`config.mk`:
```
export PLATFORM = asap7
export DESIGN_NAME = uart_tx_frame
export DESIGN_NICKNAME = d
export VERILOG_FILES = /design/src/rtl/uart_tx_frame.sv
export SDC_FILE = /design/constraint.sdc
export NUM_CORES = 1
export LEC_CHECK = 0
export BUFFER_PORTS_ARGS = -buffer_cell BUFx2_ASAP7_75t_R
export CAP_MARGIN = 20
export CORE_MARGIN = 1.2
export CORE_UTILIZATION = 35
export CORNER = BC
export DETAILED_ROUTE_END_ITERATION = 10
export SLEW_MARGIN = 30
export SYNTH_ARGS = -nofsm -noshare
export SYNTH_HDL_FRONTEND = slang
export SYNTH_SLANG_ARGS = --single-unit
```
`constraint.sdc`:
```
# times in ps, capacitances in fF
create_clock -name clk_based_on_prescale -period 275 [get_ports clk_based_on_prescale]
set_input_delay 55 -clock clk_based_on_prescale [delete_from_list [all_inputs] [get_ports clk_based_on_prescale]]
set_output_delay 55 -clock clk_based_on_prescale [all_outputs]
set_load 1 [all_outputs]
```
`src/rtl/uart_tx_frame.sv`:
```
// UART transmit framer: start bit, LSB-first data, optional parity, stop bit(s).
// One clock per bit period; tx_out and busy come straight from flops.
module uart_tx_frame #(
  parameter int DATA_WIDTH = 8,
  parameter int STOP_BITS  = 1
) (
  input  logic                  clk_based_on_prescale,
  input  logic                  asy_reset,
  input  logic [DATA_WIDTH-1:0] p_data,
  input  logic                  data_valid,
  input  logic                  parity_enable,
  input  logic                  parity_type,
  output logic                  ready,
  output logic                  tx_out,
  output logic                  busy
);

  localparam int CW = $clog2(DATA_WIDTH + 1);
  localparam logic [CW-1:0] DATA_LAST = CW'(DATA_WIDTH - 1);
  localparam logic [CW-1:0] STOP_LAST = CW'(STOP_BITS - 1);

  typedef enum logic [2:0] {
    IDLE   = 3'd0,
    START  = 3'd1,
    DATA   = 3'd2,
    PARITY = 3'd3,
    STOP   = 3'd4
  } state_t;

  state_t                state, state_next;
  logic [CW-1:0]         cnt, cnt_next;
  logic [DATA_WIDTH-1:0] data_q, data_next, shifted;
  logic                  par_en_q, par_en_next;
  logic                  par_q, par_next;
  logic                  tx_q, tx_next;
  logic                  busy_q, busy_next;
  logic                  accept;

  // Handshake: ready is combinational from state only; a frame is taken at
  // any posedge where data_valid & ready. data_valid with ready low is dropped.

  always_ff @(posedge clk_based_on_prescale) begin
    if (asy_reset) begin
      state    <= IDLE;
      cnt      <= '0;
      data_q   <= '0;
      par_en_q <= 1'b0;
      par_q    <= 1'b0;
      tx_q     <= 1'b1;
      busy_q   <= 1'b0;
    end else begin
      state    <= state_next;
      cnt      <= cnt_next;
      data_q   <= data_next;
      par_en_q <= par_en_next;
      par_q    <= par_next;
      tx_q     <= tx_next;
      busy_q   <= busy_next;
    end
  end

  always_comb begin
    state_next  = state;
    cnt_next    = cnt;
    data_next   = data_q;
    par_en_next = par_en_q;
    par_next    = par_q;
    if (accept) begin
      data_next   = p_data;
      par_en_next = parity_enable;
      par_next    = (^p_data) ^ parity_type;
    end
    case (state)
      IDLE: begin
        if (accept) state_next = START;
      end
      START: begin
        state_next = DATA;
        cnt_next   = '0;
      end
      DATA: begin
        if (cnt == DATA_LAST) begin
          cnt_next   = '0;
          state_next = par_en_q ? PARITY : STOP;
        end else begin
          cnt_next = cnt + CW'(1);
        end
      end
      PARITY: begin
        state_next = STOP;
        cnt_next   = '0;
      end
      STOP: begin
        if (cnt == STOP_LAST) begin
          cnt_next   = '0;
          state_next = accept ? START : IDLE;
        end else begin
          cnt_next = cnt + CW'(1);
        end
      end
      default: begin
        state_next = IDLE;
        cnt_next   = '0;
      end
    endcase
  end

  // The registered line level is chosen from the state being entered, so
  // the start bit shows on tx_out at the accept edge itself.
  always_comb begin
    ready     = (state == IDLE) || ((state == STOP) && (cnt == STOP_LAST));
    accept    = data_valid && ready;
    shifted   = data_next >> cnt_next;
    busy_next = (state_next != IDLE);
    case (state_next)
      START:   tx_next = 1'b0;
      DATA:    tx_next = shifted[0];
      PARITY:  tx_next = par_next;
      default: tx_next = 1'b1;
    endcase
  end

  assign tx_out = tx_q;
  assign busy   = busy_q;

endmodule

```
# After elaboration in Yosys (flattened, before gate mapping)
# Cells that the tools add are included.
# op_classes
n_addsub	1
eq_ne	8
shift	1
muxes	12
n_bitwise	1
reduce_logical	7
# op_table
cell	n
$pmux W3 S5	1
$eq A3 B2 Y1 const B	4
$mux W3	4
$pmux W4 S3	1
$mux W4	2
$mux W8	1
$reduce_xor A8 Y1	1
$shr A8 B4 Y1	1
$eq A3 B1 Y1 const B	2
$add A4 B1 Y4 const B	1
$eq A4 B3 Y1 const B	1
$logic_not A4 Y1	1
$eq A3 B3 Y1 const B	1
$logic_not A3 Y1	1
$pmux W1 S3	1
$reduce_bool A3 Y1	1
$logic_and A1 B1 Y1	2
$mux W1	2
$logic_or A1 B1 Y1	1
$xor A1 B1 Y1	1
# totals
ff_bits	19
in_bits	13
out_inout_bits	3
word_cells	37

# Depth between registers and ports, before layout
# Gate-level depths: netlist of run 1.
# logic_depth
ltp_word	9
ltp_mapped	10
depth_no_buf	7

# Worst setup path after synthesis of run 1
# No wires, ideal clock.
# synth_timing
path_kind	flip-flop to flip-flop
startpoint	reg cnt[0]
endpoint	reg tx_q (netlist: tx_out)
setup_ps	15.1
t_arrival_ps	205.3
required_ps	259.9
path_slack_ps	54.6
stages_incl_launch_ff	10
path_buffers	2
synth_period_minus_slack_ps	220.4
path_cell_list	DFFHQNx1 -> BUFx6f -> AND4x2 -> OR4x2 -> NAND2x2 -> BUFx6f -> AO21x1 -> AO32x1 -> OA211x2 -> OA31x2
# synth_via
elab_chain_len	9
elab_cells_between_ends	21
cone_classes	1 x add/sub; 4 x eq/ne; 1 x shift; 11 x mux; 4 x reduce/logical
# synth_lines
element	line	source
from (decl)	31	logic [CW-1:0] cnt, cnt_next;
from (signal assigned)	53	cnt <= cnt_next;
branches (longest 8 deep; another with $add A4 B1 Y4)	-	
$pmux W1 S3 (*)	115	case (state_next)
to (signal assigned)	57	tx_q <= tx_next;
to (decl)	35	logic tx_q, tx_next;
# Every way passes the cells marked *.
# A chain may end at the register's enable or synchronous reset.

# Final worst setup path of run 1
# Ends and elaborated chain as after synthesis.

==> impl_metrics.csv, run 1 <==
group,metric,value,unit
status,outcome,"complete, no violations",
timing,rsz0062_at_grt,"false",
final_layout,utilization,0.403,
synth,ys_ff_latch,19,
floorplan,core,51.2,um^2
clock_network,cts_tree,"built",
synth,seq_area_frac_synth,0.294,
clock_network,clk_pin_slew,27,ps
final_layout,fin_nets,170,
placed_design,io_buffers,15,
synth,synthDistinctLibCells,34,
worst_hold_path,worstHoldPathCells,2,
global_route,use_m2,0.102,
floorplan,die_h,9.74,um
synth,syn_inst,144,
power,peakVddDrop,2210,uV
critical_path,cp.arrival,267,ps
critical_path,r2r_start,"cnt[0]",
worst_hold_path,min_from,"asy_reset",
critical_path,r2r_end,"tx_out",
final_layout,fill_cells,261,
floorplan,std_cell_rows,26,
final_layout,final_cell_mix,"DFFHQNx1 (19), BUFx2 (18), OA211x2 (14), NAND2x1 (14), INVx1 (13)",
timing,drv_slew,0,
timing,setup_viol,0,
timing,fin_setup_tns,0,ps
clock_network,cts_root_buf,"BUFx2",
global_route,use_m4,0.0189,
timing,min_period_over_period,0.868,
drt,drt_wl_total,336,um
final_layout,drive_gt1_frac,0.423,
clock_network,clk_latency,36,ps
critical_path,r2r_cells,7,
final_layout,finalInstanceArea,20.6,um^2
final_layout,area_growth,9.51,%
floorplan,initial_core_util,0.368,
critical_path,crit_slowest_cell,"DFFHQNx1",
timing,clock_skew,3.98,ps
clock_network,postCtsSetupBuffers,0,
drt,drtIter0Drc,33,
worst_hold_path,min_path_type,"in -> reg",
critical_path,crit_path_end_kind,"flop",
placed_design,place_area,20.2,um^2
drt,avgRoutedWirePerCell,1.62,um
synth,syn_area,18.9,um^2
clock_network,post_cts_resized,0,
clock_network,clock-sinks,19,
final_layout,layout_commonest_cell,"DFFHQNx1",
clock_network,holdBufCountCts,0,
job,max-cap-violations,0,
power,p_leak,0.0131,uW
global_route,grt_most_used_layer,"M2",
critical_path,max_stage_delay,58,ps
synth,synth_warnings,1,
clock_network,cts_made_buffers,3,
critical_path,crit_type,"reg -> reg",
drt,routed_via_density,6.06,
floorplan,die_x,9.74,um
drt,drc,0,
synth,syn_avg_cell_area,0.131,um^2
global_route,grt_overflow_total,0,
drt,firstDrtPassIters,2,
global_route,grt_max_degree,16,
critical_path,critical_path_required,304,ps
critical_path,worstSetupStartpointType,"flop",
timing,maxSlewHeadroom,0.816,
critical_path,r2r_slack,36,ps
placed_design,hpwl,266,um
global_route,track_usage,0.0445,
drt,postRouteAntennaNets,0,
critical_path,crit_chain,"AND4x2, OR4x2, NAND2x2, OR2x4, AO32x1, OA211x2, OA31x2",
clock_network,clockBufferDepth,2,
final_layout,antennaDiodeCount,0,
timing,fin_hold_ws,33.0,ps
floorplan,dieArea,94.8,um^2
timing,tightest_slew,58.7,ps
worst_hold_path,min_to,"state[2]",
critical_path,critical_path.max_fanout,11,
synth,synth_nets,157,
global_route,grt_pass1_wl,554,um
final_layout,layoutNonFillerInstCount,208,
timing,timing.final.hold_violations,0,
global_route,grt_use_m3,0.0803,
timing,fmax,4.19,GHz
drt,vias,1261,
floorplan,ios,16,
timing,fin_crit,239,ps
placed_design,finalWeightedCongestion,0.591,
global_route,grt_pass1_vias,1162,
placed_design,place_inst,204,
clock_network,cts_htree_levels,1,
power,power_density,14000,nW/um^2
[worst max path at each step]
stage,endpoint,depth (start not counted),slack [ps],startpoint
2_1_floorplan,tx_out,9,55,cnt[0]
3_3_place_gp,tx_out,7,39,cnt[0]
3_5_place_dp,tx_out,7,34,cnt[0]
4_1_cts,tx_out,7,37,cnt[0]
5_1_grt,tx_out,7,30,cnt[0]
6_report,tx_out,7,36,cnt[0]
[critical path, delay by kind of cell (launching register included)]
kind            cells  cell delay [ps]
simple gates        4              115
flops               1               58
compound gates      3               59
[per-stage QoR]
stage / setup WS [ps] / total power [uW]
floorplan: 54.6 / 212
global placement: 38.6 / 217
global route: 30.1 / 297
detailed placement: 33.8 / 218
CTS: 36.7 / 289
finish: 36.4 / 288
[cells by family after synthesis]
logic type,synth area share
buf+inv,0.111
simple gates,0.254
compound gates,0.256
flops,0.294
xor+xnor,0.0773
fa+ha+maj,0.00696
[report_power, final]
group	internal, uW	switching, uW	leakage (uW)	total [uW]
clock	39.3	34.8	0.000359	74.1
combinational	50.7	41.9	0.00971	92.7
sequential	115	6.62	0.00305	122
[cell type report]
class,instances,area [um^2],area share
multi-input combinational,102,11.2,0.543
timing repair buffer,18,1.36,0.0657
tap,52,1.52,0.0734
clock buffer,4,0.452,0.0219
sequential,19,5.54,0.268
inverter,13,0.569,0.0275
[layer usage]
layer  vias up  routed length [um]
M7           -                   0
M4          11                  24
M1         518                   -
M5           0                  11
M3          64                 158
M2         668                 141
M6           0                   0
[registers in the layout, indices dropped and copies added (netlist names)]
signal and flops:
busy 1, cnt 4, data_q 8, par_en_q 1
par_q 1, state 3, tx_out 1
[cells in the mapped netlist, drive strengths merged]
library cell  count  area [um^2]
NOR2              7        0.612
AOI21             4        0.467
OA211            14         1.63
OR2               5        0.467
DFFHQN           19         5.54
XNOR2             7         1.14
OAI22             2        0.292
AND4              2        0.219
AOI22             1        0.146
OR3               6        0.598
AO21             11        0.962
OR4               2        0.219
INV              13        0.569
XOR2              2        0.321
AND2              3        0.321
BUF              10         1.53
OAI21             3        0.350
AND3              8        0.700
NAND2            17         1.66
OA31              2        0.437
OA21              3        0.306
AO32              2        0.233
MAJ               1        0.131
Power figures use the tool's default switching activity.
==> run 2, diff against run 1 <==
RECOVER_POWER = 100   (was not set)
==> impl_metrics.csv, run 2 (synthesized netlist as in run 1, its figures left out) <==
group,metric,value,unit
final_layout,largest_registers,"data_q (8), cnt (4), state (3)",
critical_path,crit_type,"reg -> reg",
placed_design,finalWeightedCongestion,0.591,
critical_path,cp.arrival,274,ps
clock_network,cts_made_buffers,3,
drt,firstDrtPassIters,2,
critical_path,crit_chain,"AND4x2, OR4x1, NAND2x2, OR2x4, AO32x1, OA211x2, OA31x2",
clock_network,clockBufferDepth,2,
critical_path,critical_path_required,304,ps
status,outcome,"complete, no violations",
final_layout,final_cell_mix,"BUFx2 (20), DFFHQNx1 (19), NAND2x1 (15), OA211x2 (14), INVx1 (13)",
global_route,grt_max_degree,16,
floorplan,std_cell_rows,26,
floorplan,die_x,9.74,um
power,power_density,14000,nW/um^2
drt,postRouteAntennaNets,0,
global_route,grt_pass1_wl,554,um
timing,timing.final.hold_violations,0,
timing,fmax,4.08,GHz
drt,routed_via_density,6.15,
power,power,288,uW
critical_path,crit_path_end_kind,"flop",
timing,drv_slew,0,
timing,rsz0062_at_grt,"false",
worst_hold_path,min_path_type,"in -> reg",
drt,avgRoutedWirePerCell,1.62,um
final_layout,drive_gt1_frac,0.410,
clock_network,post_cts_resized,0,
floorplan,initial_core_util,0.368,
critical_path,crit_slowest_cell,"DFFHQNx1",
clock_network,postCtsSetupBuffers,0,
timing,min_period_over_period,0.891,
final_layout,largest_reg_flops,8,
critical_path,worstSetupStartpointType,"flop",
critical_path,critical_path.max_fanout,11,
critical_path,max_stage_delay,58,ps
clock_network,cts_htree_levels,1,
timing,maxSlewHeadroom,0.815,
final_layout,multi_input_area,11.1,um^2
final_layout,utilization,0.401,
timing,setup_viol,0,
job,max-cap-violations,0,
final_layout,area_growth,8.97,%
clock_network,holdBufCountCts,0,
clock_network,cts_tree,"built",
final_layout,fin_nets,170,
drt,drc,0,
final_layout,fill_cells,265,
power,p_leak,0.0129,uW
placed_design,hpwl,266,um
final_layout,antennaDiodeCount,0,
timing,clock_skew,4.15,ps
clock_network,clock-sinks,19,
timing,fin_setup_tns,0,ps
floorplan,ios,16,
timing,tightest_slew,59.3,ps
clock_network,clk_pin_slew,28,ps
floorplan,die_h,9.74,um
clock_network,clk_latency,36,ps
global_route,grt_pass1_vias,1162,
placed_design,io_buffers,15,
final_layout,seq_area,5.54,um^2
global_route,track_usage,0.0445,
floorplan,dieArea,94.8,um^2
drt,drt_wl_total,336,um
global_route,grt_overflow_total,0,
drt,drtIter0Drc,22,
timing,fin_crit,245,ps
final_layout,max_flop_register,"data_q",
drt,vias,1280,
floorplan,core,51.2,um^2
final_layout,layout_commonest_cell,"BUFx2",
clock_network,cts_root_buf,"BUFx2",
power,peakVddDrop,2220,uV
run 2: area by class of cell:
type                            instances  area share
Tap cell                               52      0.0738
Multi-Input combinational cell        102       0.542
Inverter                               13      0.0277
Sequential cell                        19       0.270
Clock buffer                            4      0.0220
Timing Repair Buffer                   18      0.0646
run 2: worst max-delay path, delay by kind of cell (launching register included):
family | cells | cell delay [ps]
AO/OA/AOI/OAI | 3 | 59
AND/OR/NAND/NOR | 4 | 122
flip-flops | 1 | 58
run 2: worst paths after layout:
check / from / end / slack [ps] / cells past startpoint
max: cnt[0] / tx_out / 30 / 7
min: asy_reset / state[2] / 33 / 2
min reg2reg: state[0] / cnt[3] / 56 / 1
max reg2reg: cnt[0] / tx_out / 30 / 7
run 2: through the flow:
step | instances | setup slack [ps] | hold slack (ps) | instance area (um^2)
5_1_grt | 208 | 23.0 | 31.8 | 20.5
2_1_floorplan | 144 | 54.6 | 54.5 | 18.9
4_1_cts | 208 | 36.7 | 32.4 | 20.6
3_3_place_gp | 204 | 38.6 | 54.5 | 20.2
6_report | 208 | 29.9 | 33.1 | 20.5
3_5_place_dp | 204 | 33.8 | 54.7 | 20.2
run 2: report_power, final:
part / leakage [uW] / total (uW) / internal [uW] / switching, uW
clock: 0.000359 / 74.3 / 39.3 / 34.9
combinational: 0.00953 / 91.8 / 50.2 / 41.5
sequential: 0.00305 / 122 / 115 / 6.64
run 2: per-layer routing:
metal / up-vias / global-route usage / routed length [um]
M3: 59 / 0.0803 / 159
M6: 0 / 0 / 0
M4: 11 / 0.0189 / 22
M5: 0 / 0.0157 / 11
M7: - / 0 / 0
M1: 518 / - / -
M2: 692 / 0.102 / 143
==> run 3, diff against run 2 <==
REMOVE_ABC_BUFFERS = 1   (was not set)
==> impl_metrics.csv, run 3 (synthesized netlist as in run 1, its figures left out) <==
group,metric,value,unit
clock_network,clockBufferDepth,2,
power,p_clk_frac,0.197,
critical_path,crit_type,"reg -> reg",
timing,fin_setup_tns,0,ps
placed_design,place_inst,204,
final_layout,fin_nets,170,
floorplan,die_h,9.74,um
drt,drtIter0Drc,20,
final_layout,final_cell_mix,"BUFx2 (21), DFFHQNx1 (19), NAND2x1 (15), OA211x2 (14), INVx1 (13)",
critical_path,worstSetupStartpointType,"flop",
drt,drt_wl_total,328,um
final_layout,utilization,0.398,
timing,setup_viol,0,
global_route,grt_overflow_total,0,
floorplan,core,51.2,um^2
clock_network,cts_tree,"built",
job,max-cap-violations,0,
timing,tightest_slew,60.6,ps
critical_path,cp.arrival,271,ps
critical_path,crit_path_end_kind,"flop",
final_layout,largest_registers,"data_q (8), cnt (4), state (3)",
placed_design,finalWeightedCongestion,0.543,
final_layout,largest_reg_flops,8,
power,p_leak,0.0128,uW
critical_path,r2r_slack,31,ps
final_layout,antennaDiodeCount,0,
floorplan,die_x,9.74,um
drt,postRouteAntennaNets,0,
final_layout,layoutNonFillerInstCount,208,
timing,timing.final.hold_violations,0,
critical_path,crit_slowest_cell,"DFFHQNx1",
clock_network,cts_made_buffers,3,
global_route,grt_pass1_vias,1148,
timing,min_period_over_period,0.886,
clock_network,post_cts_resized,0,
critical_path,critical_path.max_fanout,11,
clock_network,postCtsSetupBuffers,0,
floorplan,initial_core_util,0.368,
timing,drv_slew,0,
timing,maxSlewHeadroom,0.811,
drt,routed_via_density,6.01,
critical_path,crit_buf_inv,0,
drt,vias,1251,
timing,fmax,4.11,GHz
critical_path,max_stage_delay,57,ps
floorplan,ios,16,
power,sw_frac_of_total,0.304,
clock_network,clock-sinks,19,
floorplan,std_cell_rows,26,
clock_network,clk_pin_slew,25,ps
placed_design,io_buffers,15,
power,seqPwrFrac,0.458,
power,switching_power,80.6,uW
critical_path,crit_chain,"AND4x2, OR4x1, NAND2x2, OR2x4, AO32x1, OA211x2, OA31x2",
power,peakVddDrop,2400,uV
drt,firstDrtPassIters,2,
drt,drc,0,
clock_network,cts_root_buf,"BUFx2",
critical_path,crit_family,"simple AND/OR/NAND/NOR gates",
power,power_density,13000,nW/um^2
global_route,grt_pass1_wl,538,um
clock_network,holdBufCountCts,0,
final_layout,max_flop_register,"data_q",
drt,avgRoutedWirePerCell,1.58,um
clock_network,cts_htree_levels,1,
timing,fin_crit,244,ps
status,outcome,"complete, no violations",
final_layout,layout_commonest_cell,"BUFx2",
worst_hold_path,min_path_type,"in -> reg",
critical_path,critical_path_required,303,ps
floorplan,dieArea,94.8,um^2
global_route,track_usage,0.0435,
placed_design,hpwl,259,um
timing,rsz0062_at_grt,"false",
power,combinationalPowerShare,0.345,
final_layout,area_growth,8.12,%
power,power.internal,185,uW
final_layout,drive_gt1_frac,0.410,
timing,clock_skew,2.63,ps
global_route,grt_max_degree,16,
clock_network,clk_latency,34,ps
## run 3: power groups by stage
stage	Sequential [uW]	Clock, uW	Combinational (uW)
2_1_floorplan	126	0	74.8
3_3_place_gp	126	0	91.7
3_5_place_dp	126	0	92.6
4_1_cts	121	54.1	92.9
5_1_grt	122	55.9	96.1
6_report	121	52.4	91.5
## run 3: worst register-to-register path, stage delays in order (launching register included)
cell	delay (ps)
DFFHQNx1	57
AND4x2	24
OR4x1	42
NAND2x2	30
OR2x4	27
AO32x1	17
OA211x2	20
OA31x2	21
## run 3: worst paths after layout
check             startpoint        end  cells past startpoint
setup reg to reg      cnt[0]     tx_out                      7
hold reg to reg    data_q[0]  data_q[0]                      2
setup / recovery      cnt[0]     tx_out                      7
hold / removal     asy_reset   state[2]                      2
## run 3: routing by layer
metal | track usage | part of all wire | routed length (um) | vias to the layer above
M1 | - | - | - | 519
M2 | 0.0981 | 0.42 | 139 | 666
M3 | 0.0819 | 0.47 | 154 | 58
M4 | 0.0193 | 0.082 | 27 | 8
M5 | 0.0117 | 0.021 | 7 | 0
M6 | 0 | 0 | 0 | 0
M7 | 0 | 0 | 0 | -
## run 3: final cells by class
type	count	area (um^2)
fill	266	30.8
multi-input combinational	102	11.1
sequential	19	5.54
tap	52	1.52
timing repair buffer	18	1.33
inverter	13	0.569
clock buffer	4	0.292
## run 3: stage by stage
stage          hold WS (ps)  power [uW]  setup WS, ps  cell area [um^2]
5_1_grt                33.3         274          23.6              20.4
2_1_floorplan          49.7         201          25.4              17.3
3_3_place_gp           55.6         217          38.4              20.2
6_report               33.3         265          31.5              20.4
4_1_cts                33.1         268          37.4              20.5
3_5_place_dp           56.1         218          35.5              20.2
